`src/rtl/tis_node_gen2.sv`:
```
// TIS-100 style execution node: ACC/BAK, loadable program RAM and NPORTS blocking
// valid/ready neighbour ports (with ANY), tileable by joining out_* to in_* of neighbours.
module tis_node_gen2 #(
  parameter int DATA_W = 8,
  parameter int PROG_D = 16,
  parameter int NPORTS = 4,
  localparam int AW = $clog2(PROG_D),
  localparam int IW = 10 + DATA_W
) (
  input  logic                     clk,
  input  logic                     rst,
  input  logic                     run,
  input  logic                     prog_we,
  input  logic [AW-1:0]            prog_addr,
  input  logic [IW-1:0]            prog_data,
  input  logic [AW-1:0]            prog_last,
  input  logic [NPORTS*DATA_W-1:0] in_data,
  input  logic [NPORTS-1:0]        in_valid,
  output logic [NPORTS-1:0]        in_ready,
  output logic [DATA_W-1:0]        out_data,
  output logic [NPORTS-1:0]        out_valid,
  input  logic [NPORTS-1:0]        out_ready,
  output logic [AW-1:0]            pc,
  output logic [DATA_W-1:0]        acc,
  output logic                     blocked
);

  typedef enum logic {S_RUN, S_WRITE} state_t;

  localparam logic [3:0] OP_MOV = 4'd1, OP_SWP = 4'd2, OP_SAV = 4'd3, OP_ADD = 4'd4,
                         OP_SUB = 4'd5, OP_NEG = 4'd6, OP_JMP = 4'd7, OP_JEZ = 4'd8,
                         OP_JNZ = 4'd9, OP_JGZ = 4'd10, OP_JLZ = 4'd11, OP_JRO = 4'd12;

  localparam int SW = ((AW > DATA_W) ? AW : DATA_W) + 2;
  localparam int SMAX_I = 2 ** (DATA_W - 1) - 1;
  localparam logic signed [DATA_W:0] SMAX = (DATA_W + 1)'(SMAX_I);
  localparam logic signed [DATA_W:0] SMIN = -SMAX;

  logic [IW-1:0]     prog_mem [PROG_D];
  state_t            state_reg;
  logic [AW-1:0]     pc_reg;
  logic [DATA_W-1:0] acc_reg, bak_reg, out_reg;
  logic [3:0]        out_mask_reg;

  logic [IW-1:0]     instr;
  logic [3:0]        op;
  logic [2:0]        src, dst;
  logic [DATA_W-1:0] imm;

  // Ports are padded out to four so every port code decodes uniformly;
  // absent ports read as never-valid/never-ready and decode as NIL.
  logic [DATA_W-1:0] in_word [4];
  logic [3:0]        valid_pad, ready_pad, port_exist;

  genvar gi;
  generate
    for (gi = 0; gi < 4; gi++) begin : g_pad
      if (gi < NPORTS) begin : g_real
        assign in_word[gi]    = in_data[gi*DATA_W +: DATA_W];
        assign valid_pad[gi]  = in_valid[gi];
        assign ready_pad[gi]  = out_ready[gi];
        assign port_exist[gi] = 1'b1;
      end else begin : g_none
        assign in_word[gi]    = '0;
        assign valid_pad[gi]  = 1'b0;
        assign ready_pad[gi]  = 1'b0;
        assign port_exist[gi] = 1'b0;
      end
    end
  endgenerate

  always_ff @(posedge clk) begin
    if (prog_we && !run)
      prog_mem[prog_addr] <= prog_data;
  end

  assign instr = prog_mem[pc_reg];
  assign op    = instr[IW-1 -: 4];
  assign src   = instr[IW-5 -: 3];
  assign dst   = instr[IW-8 -: 3];
  assign imm   = instr[DATA_W-1:0];

  // ANY read picks the lowest-index valid port
  logic              any_hit;
  logic [DATA_W-1:0] any_data;
  logic [3:0]        any_onehot;
  always_comb begin
    any_hit    = 1'b0;
    any_data   = '0;
    any_onehot = '0;
    for (int k = 3; k >= 0; k--) begin
      if (valid_pad[k]) begin
        any_hit    = 1'b1;
        any_data   = in_word[k];
        any_onehot = 4'(1 << k);
      end
    end
  end

  logic              uses_src, src_ok, active;
  logic [DATA_W-1:0] src_val;
  logic [3:0]        rd_ready;
  always_comb begin
    uses_src = (op == OP_MOV) || (op == OP_ADD) || (op == OP_SUB) || (op == OP_JRO);
    src_val  = '0;
    src_ok   = 1'b1;
    rd_ready = '0;
    case (src)
      3'd0: src_val = imm;
      3'd1: src_val = acc_reg;
      3'd2: src_val = '0;
      3'd3: begin
        src_val  = any_data;
        src_ok   = any_hit;
        rd_ready = any_onehot;
      end
      default: begin
        if (port_exist[src[1:0]]) begin
          src_val  = in_word[src[1:0]];
          src_ok   = valid_pad[src[1:0]];
          rd_ready = 4'(1 << src[1:0]);
        end
      end
    endcase
  end

  assign active = (state_reg == S_RUN) && run;

  logic       stall_rd, accept, dst_port;
  logic [3:0] wr_mask;
  always_comb begin
    stall_rd = active && uses_src && !src_ok;
    accept   = (state_reg == S_WRITE) && |(out_mask_reg & ready_pad);
    wr_mask  = '0;
    if (dst == 3'd3)
      wr_mask = port_exist;
    else if (dst[2] && port_exist[dst[1:0]])
      wr_mask = 4'(1 << dst[1:0]);
    dst_port = |wr_mask;
  end

  assign in_ready  = (active && uses_src) ? rd_ready[NPORTS-1:0] : '0;
  assign blocked   = stall_rd || ((state_reg == S_WRITE) && !accept);
  assign out_valid = out_mask_reg[NPORTS-1:0];
  assign out_data  = out_reg;
  assign pc        = pc_reg;
  assign acc       = acc_reg;

  // Arithmetic is done one bit wider and clamped to the symmetric range
  logic signed [DATA_W:0] acc_ext, src_ext, add_raw, sub_raw, neg_raw;
  logic [DATA_W-1:0]      add_sat, sub_sat, neg_sat;

  function automatic logic [DATA_W-1:0] sat(input logic signed [DATA_W:0] v);
    if (v > SMAX)      return SMAX[DATA_W-1:0];
    else if (v < SMIN) return SMIN[DATA_W-1:0];
    else               return v[DATA_W-1:0];
  endfunction

  always_comb begin
    acc_ext = {acc_reg[DATA_W-1], acc_reg};
    src_ext = {src_val[DATA_W-1], src_val};
    add_raw = acc_ext + src_ext;
    sub_raw = acc_ext - src_ext;
    neg_raw = -acc_ext;
    add_sat = sat(add_raw);
    sub_sat = sat(sub_raw);
    neg_sat = sat(neg_raw);
  end

  logic [AW-1:0]        pc_seq, jmp_tgt, jro_tgt;
  logic signed [SW-1:0] jro_sum, last_ext;
  logic                 acc_zero, acc_neg, take_jump;
  always_comb begin
    pc_seq   = (pc_reg == prog_last) ? '0 : pc_reg + AW'(1);
    jmp_tgt  = (imm[AW-1:0] > prog_last) ? prog_last : imm[AW-1:0];
    jro_sum  = SW'(signed'({1'b0, pc_reg})) + SW'(signed'(src_val));
    last_ext = SW'(signed'({1'b0, prog_last}));
    if (jro_sum < 0)             jro_tgt = '0;
    else if (jro_sum > last_ext) jro_tgt = prog_last;
    else                         jro_tgt = jro_sum[AW-1:0];
    acc_zero = (acc_reg == '0);
    acc_neg  = acc_reg[DATA_W-1];
    case (op)
      OP_JMP:  take_jump = 1'b1;
      OP_JEZ:  take_jump = acc_zero;
      OP_JNZ:  take_jump = !acc_zero;
      OP_JGZ:  take_jump = !acc_zero && !acc_neg;
      OP_JLZ:  take_jump = acc_neg;
      default: take_jump = 1'b0;
    endcase
  end

  always_ff @(posedge clk or posedge rst) begin
    if (rst) begin
      state_reg    <= S_RUN;
      pc_reg       <= '0;
      acc_reg      <= '0;
      bak_reg      <= '0;
      out_reg      <= '0;
      out_mask_reg <= '0;
    end else begin
      case (state_reg)
        S_RUN: begin
          if (run && !stall_rd) begin
            case (op)
              OP_MOV: begin
                if (dst_port) begin
                  out_reg      <= src_val;
                  out_mask_reg <= wr_mask;
                  state_reg    <= S_WRITE;
                end else begin
                  if (dst == 3'd1) acc_reg <= src_val;
                  pc_reg <= pc_seq;
                end
              end
              OP_SWP: begin
                acc_reg <= bak_reg;
                bak_reg <= acc_reg;
                pc_reg  <= pc_seq;
              end
              OP_SAV: begin
                bak_reg <= acc_reg;
                pc_reg  <= pc_seq;
              end
              OP_ADD: begin
                acc_reg <= add_sat;
                pc_reg  <= pc_seq;
              end
              OP_SUB: begin
                acc_reg <= sub_sat;
                pc_reg  <= pc_seq;
              end
              OP_NEG: begin
                acc_reg <= neg_sat;
                pc_reg  <= pc_seq;
              end
              OP_JMP, OP_JEZ, OP_JNZ, OP_JGZ, OP_JLZ:
                pc_reg <= take_jump ? jmp_tgt : pc_seq;
              OP_JRO:
                pc_reg <= jro_tgt;
              default:
                pc_reg <= pc_seq;
            endcase
          end
        end
        S_WRITE: begin
          if (accept) begin
            out_mask_reg <= '0;
            state_reg    <= S_RUN;
            pc_reg       <= pc_seq;
          end
        end
        default: state_reg <= S_RUN;
      endcase
    end
  end

endmodule

```
`config.mk`:
```
export PLATFORM = asap7
export DESIGN_NAME = tis_node_gen2
export DESIGN_NICKNAME = d
export VERILOG_FILES = /design/src/rtl/tis_node_gen2.sv
export SDC_FILE = /design/constraint.sdc
export NUM_CORES = 1
export LEC_CHECK = 0
export ABC_AREA = 1
export BUFFER_PORTS_ARGS = -buffer_cell BUFx2_ASAP7_75t_R
export CAP_MARGIN = 40
export CORE_MARGIN = 1
export CORE_UTILIZATION = 40
export CORNER = BC
export CTS_CLUSTER_DIAMETER = 15
export DETAILED_ROUTE_END_ITERATION = 8
export HOLD_SLACK_MARGIN = 3.0
export SLEW_MARGIN = 20
export SYNTH_ARGS = -nofsm -noshare
export SYNTH_HDL_FRONTEND = slang
export SYNTH_SLANG_ARGS = --single-unit
```
`constraint.sdc`:
```
# times in ps, capacitances in fF
create_clock -name clk -period 520 [get_ports clk]
set_input_delay 0 -clock clk [delete_from_list [all_inputs] [get_ports clk]]
set_output_delay 0 -clock clk [all_outputs]
set_load 3 [all_outputs]
```
==> results of run 1 <==
==> worst min-delay path, delay by kind of cell <==
| family | cells | cell delay (ps) |
|---|---|---|
| AO/OA/AOI/OAI | 3 | 40 |
| buffers and inverters | 2 | 26 |
| AND/OR/NAND/NOR | 2 | 21 |
==> metrics by stage <==
stage,std cells,TNS [ps]
3_3_place_gp,2668,-7.23
3_5_place_dp,2670,-53.4
5_1_grt,2891,-181
2_1_floorplan,2312,-338
4_1_cts,2862,-0.432
6_report,2891,-5.80
==> cell families after synthesis <==
group / after synthesis / synth area share [%]
xor+xnor: 21 / 1.24
compound gates: 815 / 30.9
other cells: 1 / 0.0158
simple gates: 679 / 23.1
buf+inv: 432 / 9.18
fa+ha+maj: 11 / 0.732
flops: 321 / 34.9
==> area by class of cell <==
cell class,instances,area (µm²),share of cell area (%)
well taps,243,7.09,2.21
multi-input cells,1527,156,48.7
flip-flops and latches,321,96.5,30.1
repair buffers,442,37.7,11.8
inverters,292,13.4,4.17
clock inverters,5,1.37,0.427
tie cells,33,1.44,0.450
repair inverters,1,0.0875,0.0273
clock buffers,27,7.03,2.19
==> synth_stat cells, types with 20 or more instances <==
library cell  number  share of area (%)
AND2x2            31               0.98
AND3x1            24               0.76
AO21x1           330                 10
AO221x1           34                1.8
AOI21x1           92                3.9
BUFx2            105                2.8
BUFx3             20               0.63
DFFASRHQNx1       33                4.5
DFFHQNx1         288                 30
INVx1            273                4.3
NAND2x1          298                9.4
NAND2x2           20                1.1
NOR2x1           251                7.9
NOR2x2            20                1.1
OA21x2           199                7.3
OAI21x1           92                3.9
==> per-layer routing <==
| metal | global-route usage, % | part of all wire [%] | vias up | wire length (µm) |
|---|---|---|---|---|
| M7 | 0 | 0 | - | 0 |
| M6 | 0 | 0 | 0 | 0 |
| M5 | 1.69 | 2.5 | 0 | 173 |
| M4 | 1.87 | 8.0 | 131 | 551 |
| M3 | 21.5 | 50 | 1005 | 3470 |
| M2 | 24.4 | 39 | 11626 | 2710 |
| M1 | - | - | 8099 | - |
==> final timing paths <==
path	startpoint	depth (start not counted)	slack, ps	endpoint
setup / recovery	pc[0]	29	-4	acc[2]
hold / removal	in_data[13]	7	6	out_data[5]
setup reg to reg	pc[0]	29	-4	acc[2]
hold reg to reg	out_valid[0]	1	39	out_valid[0]
max in group asynchronous	rst	11	438	acc[0]
min in group asynchronous	rst	9	14	out_valid[3]
==> what timing repair did <==
item / in CTS / in global routing
hold buffers: 142 / 0
resized for setup: 14 / 14
setup endpoints to repair: 7 / 11
setup buffers: 17 / 28
pin swaps: 17 / 18
hold endpoints to repair: 338 / 0
gates cloned: 1 / 1
==> metrics.md, run 1 <==
| Metric | Value |
|---|---|
| Outcome | `finished, violations left` |
| Failing checks | `setup timing` |
| Number of global-route vias before repair | `19,111` |
| Diode count | `0` |
| Setup Viol. Count Final | `2` |
| CTS H-Tree Depth | `1` |
| Unrepaired setup endpoints after global routing | `true` |
| Post-Place Worst Slack | `-8.19 ps` |
| Post-synth ARST share | `10.3%` |
| Most common cell after layout, fill and taps aside | `AO21x1` |
| Critical path class | `reg2reg` |
| Root Driver | `BUFx8` |
| Worst-case clock buffer depth | `3` |
| Rows | `97` |
| DRT iter0 DRCs | `348` |
| Largest register FFs | `288` |
| Drt first pass iters | `4` |
| Clock sinks | `321` |
| Die area | `801 µm²` |
| Most frequent cells in the layout | `330 x AO21x1, 290 x NAND2x1, 288 x DFFHQNx1, 272 x INVx1, 247 x NOR2x1` |
| Synthesized area | `277 µm²` |
| Drt total wl | `6900 µm` |
| Fill count | `3,554` |
| Gr ovfl total | `0` |
| Syn Area/Cell | `0.121 µm²` |
| Share of cells above drive strength 1 | `31.2%` |
| CP max-delay cell | `DFFASRHQNx1` |
| Final GP Congestion | `0.584` |
| Skew final | `7.45 ps` |
| Max-Slew Margin vs Limit | `57.6%` |
| CP Max Fanout | `33` |
| Post-Synthesis Cells | `2,280` |
| Slew @ Worst Pin | `136 ps` |
| FF+latch count, synth | `321` |
| Total via count in the routed design | `20,861` |
| Post-DRT Antenna Nets | `0` |
| Worst Path Required | `576 ps` |
| Most flop-heavy register | `prog_mem` |
| WP data arrival | `580 ps` |
| # DRC | `0` |
| Minimum clock period | `524 ps` |
| Buffers & Inverters on Critical Path | `7` |
| Reg clk slew, reported paths | `17 ps` |
| WL per Instance | `2.39 µm` |
| Number of synthesis warnings | `1` |
| Core Util, Final | `46.7%` |
| # IOs | `99` |
| Register area share after synthesis | `34.9%` |
| FMAX | `1910 MHz` |
| Distinct cell type count after synthesis | `46` |
| # Max-Cap Violations | `0` |
| Dpl hpwl | `4740 µm` |
| Ys flop type | `DFFHQNx1` |
| Latest clock arrival within the worst-skew pair | `71 ps` |
| Largest net degree at the start of global routing | `37` |
| Chip Width | `28.3 µm` |
| Area Overhead vs Synth | `16.0%` |
| Nets | `2,715` |
| Max-slew violations | `0` |
| CP top delay family | `compound AO/OA/AOI/OAI gates` |
| Period utilization | `101%` |
| HP Class | `in2reg` |
| Setup crit end kind | `flop` |
| WHS | `5.54 ps` |
| Design area | `321 µm²` |
| CTS buffer count | `19` |
| Die extent in y | `28.3 µm` |
| Final hold vios | `0` |
| CTS tree | `built` |
| DR vias/cell | `7.22` |
| First-pass GRT wire length | `10,400 µm` |
| Worst setup SP type | `flop` |
| Crit-path max cell delay | `47 ps` |
| Buffers on Ports | `98` |
| CORE AREA | `687 µm²` |
| DP Area | `296 µm²` |
| Worst Setup Slack, final | `-4.05 ps` |
| All-Layer GR Usage | `10.2%` |
| Starting density of the core | `40.3%` |
Power of run 1 is not shown: default switching activity piles up to over one toggle a cycle in this logic, so the estimate is an artifact.
==> run 2, diff against run 1 <==
CORE_ASPECT_RATIO = 0.9   (was not set)
CORE_MARGIN = 1.2   (was 1)
PLACE_DENSITY_LB_ADDON = 0.15   (was not set)
==> metrics.md, run 2 (synthesized netlist as in run 1, its figures left out) <==
| Metric | Value |
|---|---|
| Outcome | `finished, violations left (unchanged)` |
| Failing checks | `setup timing (unchanged)` |
| Buffers on Ports | `98 (unchanged)` |
| Most common cell after layout, fill and taps aside | `AO21x1 (unchanged)` |
| Area Overhead vs Synth | `16.1% (was 16.0%)` |
| Fill count | `3,613 (was 3,554)` |
| Most flop-heavy register | `prog_mem (unchanged)` |
| Rows | `91 (was 97)` |
| Reg clk slew, reported paths | `18 ps (was 17 ps)` |
| Number of global-route vias before repair | `18,982 (was 19,111)` |
| Die area | `824 µm² (was 801 µm²)` |
| CORE AREA | `679 µm² (was 687 µm²)` |
| Period utilization | `104% (was 101%)` |
| Die extent in y | `27.4 µm (was 28.3 µm)` |
| Gr ovfl total | `0 (unchanged)` |
| R2R Path End | `acc[2] (unchanged)` |
| Starting density of the core | `40.7% (was 40.3%)` |
| Crit-path max cell delay | `46 ps (was 47 ps)` |
| Hold path cells | `7 (unchanged)` |
| CP Max Fanout | `7 (was 33)` |
| DRT iter0 DRCs | `376 (was 348)` |
| Root Driver | `BUFx8 (unchanged)` |
| WL M3 | `3620 µm (was 3470 µm)` |
| Dpl hpwl | `5170 µm (was 4740 µm)` |
| Setup crit end kind | `flop (unchanged)` |
| Final hold vios | `0 (unchanged)` |
| Diode count | `0 (unchanged)` |
| Drt first pass iters | `4 (unchanged)` |
| Design area | `321 µm² (about the same)` |
| First-pass GRT wire length | `10,900 µm (was 10,400 µm)` |
| Share of cells above drive strength 1 | `31.5% (was 31.2%)` |
| Critical path class | `reg2reg (unchanged)` |
| Worst Reg-to-Reg Cells | `31 (was 29)` |
| R2r setup slk | `-19 ps (was -4 ps)` |
| # Max-Cap Violations | `0 (unchanged)` |
| DR vias/cell | `7.31 (was 7.22)` |
| Hold path startpoint | `prog_data[2] (was in_data[13])` |
| Post-route setup TNS | `-105 ps (was -5.80 ps)` |
| Largest net degree at the start of global routing | `37 (unchanged)` |
| Drt total wl | `7350 µm (was 6900 µm)` |
| # IOs | `99 (unchanged)` |
| Most frequent cells in the layout | `330 x AO21x1, 295 x NAND2x1, 288 x DFFHQNx1, 272 x INVx1, 247 x BUFx2 (was 330 x AO21x1, 290 x NAND2x1, 288 x DFFHQNx1, 272 x INVx1, 247 x NOR2x1)` |
| CP max-delay cell | `DFFASRHQNx1 (unchanged)` |
| Nets | `2,736 (was 2,715)` |
| Latest clock arrival within the worst-skew pair | `72 ps (was 71 ps)` |
| WP data arrival | `592 ps (was 580 ps)` |
| WL M2 | `3080 µm (was 2710 µm)` |
| Final GP Congestion | `0.603 (was 0.584)` |
| CTS H-Tree Depth | `1 (unchanged)` |
| Setup Viol. Count Final | `7 (was 2)` |
| Worst-case clock buffer depth | `3 (unchanged)` |
| HP Class | `in2reg (unchanged)` |
| Max-slew violations | `0 (unchanged)` |
| Slew @ Worst Pin | `195 ps (was 136 ps)` |
| CTS tree | `built (unchanged)` |
| FF-to-FF Start | `pc[0] (unchanged)` |
| Post-DRT Antenna Nets | `0 (unchanged)` |
| Largest register FFs | `288 (unchanged)` |
| Most frequent CP cell | `AOI21x1` |
| # DRC | `0 (unchanged)` |
| Clock sinks | `321 (unchanged)` |
| Worst Setup Slack, final | `-19.3 ps (was -4.05 ps)` |
| M4 wire length | `561 µm (was 551 µm)` |
| Worst setup SP type | `flop (unchanged)` |
| CTS buffer count | `19 (unchanged)` |
| All-Layer GR Usage | `10.6% (was 10.2%)` |
| FMAX | `1850 MHz (was 1910 MHz)` |
| Max-Slew Margin vs Limit | `39.2% (was 57.6%)` |
| Minimum clock period | `539 ps (was 524 ps)` |
| DP Area | `299 µm² (was 296 µm²)` |
| Chip Width | `30.1 µm (was 28.3 µm)` |
| Total via count in the routed design | `21,188 (was 20,861)` |
| Hold EP | `prog_mem[0][2] (was out_data[5])` |
| WL per Instance | `2.54 µm (was 2.39 µm)` |
| Worst Path Required | `573 ps (was 576 ps)` |
| Skew final | `9.61 ps (was 7.45 ps)` |
| Unrepaired setup endpoints after global routing | `true (unchanged)` |
[run 2: worst max-delay path by stage]
stage,end,start
after floorplan,acc[6],pc[0]
after global placement,acc[2],pc[0]
after detailed placement,acc[2],pc[0]
after CTS,acc[2],pc[0]
after global routing,acc[2],pc[0]
final,acc[2],pc[0]
[run 2: cell type report]
class	count	area, µm²	share of cell area, %
repair buffers	464	39.9	12.4
well taps	228	6.65	2.07
flip-flops and latches	321	96.5	30.0
tie cells	33	1.44	0.449
multi-input cells	1526	155	48.4
clock buffers	25	6.55	2.04
inverters	292	13.4	4.16
clock inverters	9	1.30	0.404
repair inverters	1	0.0875	0.0272
[run 2: metrics by stage]
stage / setup slack (ps) / std cells / hold WS (ps) / util, %
6_report: -19.3 / 2899 / 5.38 / 47.3
5_1_grt: -34.0 / 2899 / 4.78 / 47.3
3_5_place_dp: -17.6 / 2688 / 21.2 / 44.0
2_1_floorplan: -53.1 / 2312 / 5.57 / -
4_1_cts: -15.8 / 2885 / 3.09 / 47.0
3_3_place_gp: -12.6 / 2684 / 20.4 / 43.9
[run 2: per-layer routing]
layer,GRT usage [%],part of all wire (%),up-vias
M4,1.56,7.6,70
M5,0.934,1.2,2
M6,0,0,0
M1,-,-,8147
M3,22.3,49,999
M7,0,0,-
M2,26.2,42,11970
[run 2: repair_timing]
item                                   in CTS  in global routing
setup endpoints to repair                   7                 11
endpoints found under the hold margin     344                  3
gates cloned                                1                  0
pin swaps                                  15                 13
setup buffers                              16                 11
gates resized for setup                     9                  7
hold buffers                              146                  2
[run 2: critical path: cells and delay by family, from the launching register on]
kind | cells | cell delay, ps
flip-flops | 1 | 46
adder cells (fa/ha/maj) | 1 | 36
AND/OR/NAND/NOR | 10 | 143
AO/OA/AOI/OAI | 12 | 171
buffers and inverters | 8 | 113
Power of run 2 is left out for the same reason.
==> run 3, diff against run 2 <==
CORE_ASPECT_RATIO = 1.75   (was 0.9)
SLEW_MARGIN = not set   (was 20)
==> metrics.md, run 3 (synthesized netlist as in run 1, its figures left out) <==
| Metric | Value |
|---|---|
| FMAX | `1870 MHz (was 1850 MHz)` |
| CP max-delay cell | `DFFASRHQNx1 (unchanged)` |
| Number of global-route vias before repair | `18,936 (was 18,982)` |
| Die extent in y | `37.2 µm (was 27.4 µm)` |
| Buffers on Ports | `98 (unchanged)` |
| Worst setup endpoint | `acc[2] (unchanged)` |
| Skew final | `7.44 ps (was 9.61 ps)` |
| CTS tree | `built (unchanged)` |
| Clock sinks | `321 (unchanged)` |
| First-pass GRT wire length | `11,100 µm (was 10,900 µm)` |
| Die area | `829 µm² (was 824 µm²)` |
| CORE AREA | `685 µm² (was 679 µm²)` |
| Drt first pass iters | `4 (unchanged)` |
| Reg clk slew, reported paths | `18 ps (about the same)` |
| Share of cells above drive strength 1 | `30.7% (was 31.5%)` |
| R2r setup slk | `-15 ps (was -19 ps)` |
| Most frequent cells in the layout | `330 x AO21x1, 290 x NAND2x1, 288 x DFFHQNx1, 272 x INVx1, 247 x NOR2x1 (was 330 x AO21x1, 295 x NAND2x1, 288 x DFFHQNx1, 272 x INVx1, 247 x BUFx2)` |
| CP Max Fanout | `15 (was 7)` |
| # IOs | `99 (unchanged)` |
| Largest net degree at the start of global routing | `37 (unchanged)` |
| Worst setup startpoint | `pc[0] (unchanged)` |
| Max-Slew Margin vs Limit | `55.1% (was 39.2%)` |
| Diode count | `0 (unchanged)` |
| Gr ovfl total | `0 (unchanged)` |
| Core Util, Final | `46.4% (was 47.3%)` |
| Starting density of the core | `40.4% (was 40.7%)` |
| Area Overhead vs Synth | `14.9% (was 16.1%)` |
| Max-slew violations | `0 (unchanged)` |
| Failing checks | `setup timing (unchanged)` |
| Worst Setup Slack, final | `-14.8 ps (was -19.3 ps)` |
| Most flop-heavy register | `prog_mem (unchanged)` |
| Minimum clock period | `535 ps (was 539 ps)` |
| HP Class | `in2async (was in2reg)` |
| WP data arrival | `587 ps (was 592 ps)` |
| All-Layer GR Usage | `10.7% (was 10.6%)` |
| Rows | `128 (was 91)` |
| Post-route setup TNS | `-27.7 ps (was -105 ps)` |
| CTS H-Tree Depth | `1 (unchanged)` |
| DRT iter0 DRCs | `381 (was 376)` |
| Outcome | `finished, violations left (unchanged)` |
| Largest register FFs | `288 (unchanged)` |
| CTS buffer count | `17 (was 19)` |
| Root Driver | `BUFx8 (unchanged)` |
| FF-to-FF Start | `pc[0] (unchanged)` |
| WHS | `7.68 ps (was 5.38 ps)` |
| Critical path class | `reg2reg (unchanged)` |
| Latest clock arrival within the worst-skew pair | `69 ps (was 72 ps)` |
| Slew @ Worst Pin | `144 ps (was 195 ps)` |
| Total via count in the routed design | `20,938 (was 21,188)` |
| Period utilization | `103% (was 104%)` |
| Setup Viol. Count Final | `5 (was 7)` |
| Most common cell after layout, fill and taps aside | `AO21x1 (unchanged)` |
| Worst setup SP type | `flop (unchanged)` |
| Crit-path max cell delay | `43 ps (was 46 ps)` |
| # DRC | `0 (unchanged)` |
| Post-DRT Antenna Nets | `0 (unchanged)` |
| WL per Instance | `2.61 µm (was 2.54 µm)` |
| Final GP Congestion | `0.612 (was 0.603)` |
| Dpl hpwl | `5360 µm (was 5170 µm)` |
| Unrepaired setup endpoints after global routing | `true (unchanged)` |
| R2R Path End | `acc[2] (unchanged)` |
| Final hold vios | `0 (unchanged)` |
| Fill count | `3,712 (was 3,613)` |
| # Max-Cap Violations | `0 (unchanged)` |
| Drt total wl | `7550 µm (was 7350 µm)` |
| Worst Path Required | `572 ps (was 573 ps)` |
| Worst-case clock buffer depth | `3 (unchanged)` |
| Setup crit end kind | `flop (unchanged)` |
| Worst Reg-to-Reg Cells | `28 (was 31)` |
| Chip Width | `22.3 µm (was 30.1 µm)` |
| Nets | `2,704 (was 2,736)` |
| DR vias/cell | `7.24 (was 7.31)` |
run 3: changes by cell type in the layout (fill, tap and decap cells not counted), sizes merged:
cell and delta:
CKINVDC -2, BUF -35, INV +1, NOR2 +1
run 3: worst max-delay path: cells and delay by family (launching register included):
family,cells,cell delay [ps]
buffers and inverters,6,96
and+or+nand+nor,9,145
DFF,1,43
AOI/OAI and AO/OA,12,178
adders and majority gates,1,36
run 3: through the flow:
stage / worst slack (ps) / std cells / instance area [µm²]
6_report: -14.8 / 2892 / 318
5_1_grt: -28.2 / 2892 / 318
4_1_cts: -8.37 / 2873 / 316
3_5_place_dp: -18.5 / 2699 / 297
3_3_place_gp: -13.9 / 2699 / 297
2_1_floorplan: -53.1 / 2312 / 279
run 3: worst min path at each step:
stage / slack, ps / startpoint / end
detailed placement: 19 / prog_data[1] / prog_mem[0][1]
global route: 5 / in_data[13] / out_data[5]
finish: 8 / rst / out_valid[2]
global placement: 19 / prog_data[1] / prog_mem[0][1]
CTS: 3 / prog_data[8] / prog_mem[0][8]
floorplan: 6 / prog_data[17] / prog_mem[0][17]
run 3: metal layers:
| layer | track usage [%] | wire length [µm] | up-vias |
|---|---|---|---|
| M1 | - | - | 8080 |
| M5 | 2.05 | 186 | 0 |
| M7 | 0 | 0 | - |
| M3 | 26.3 | 4350 | 863 |
| M2 | 21.2 | 2590 | 11906 |
| M4 | 1.11 | 424 | 89 |
| M6 | 0 | 0 | 0 |
run 3: timing repair:
item	CTS	global route
setup buffers	23	17
resized for setup	13	13
endpoints found under the hold margin	335	0
hold buffers	121	0
setup endpoints to repair	7	11
pin swaps	31	20
gates cloned	1	2
run 3: final cells by class:
| cell class | instances | area (µm²) | share of cell area [%] |
|---|---|---|---|
| clock inverter | 8 | 0.714 | 0.225 |
| timing repair buffer | 433 | 36.6 | 11.5 |
| inverter | 292 | 13.4 | 4.23 |
| clock buffer | 21 | 5.76 | 1.81 |
| multi-input combinational | 1527 | 156 | 49.0 |
| sequential | 321 | 96.5 | 30.4 |
| tap | 256 | 7.46 | 2.35 |
| timing repair inverter | 1 | 0.0875 | 0.0275 |
| tie | 33 | 1.44 | 0.454 |
Power of run 3 is left out for the same reason.
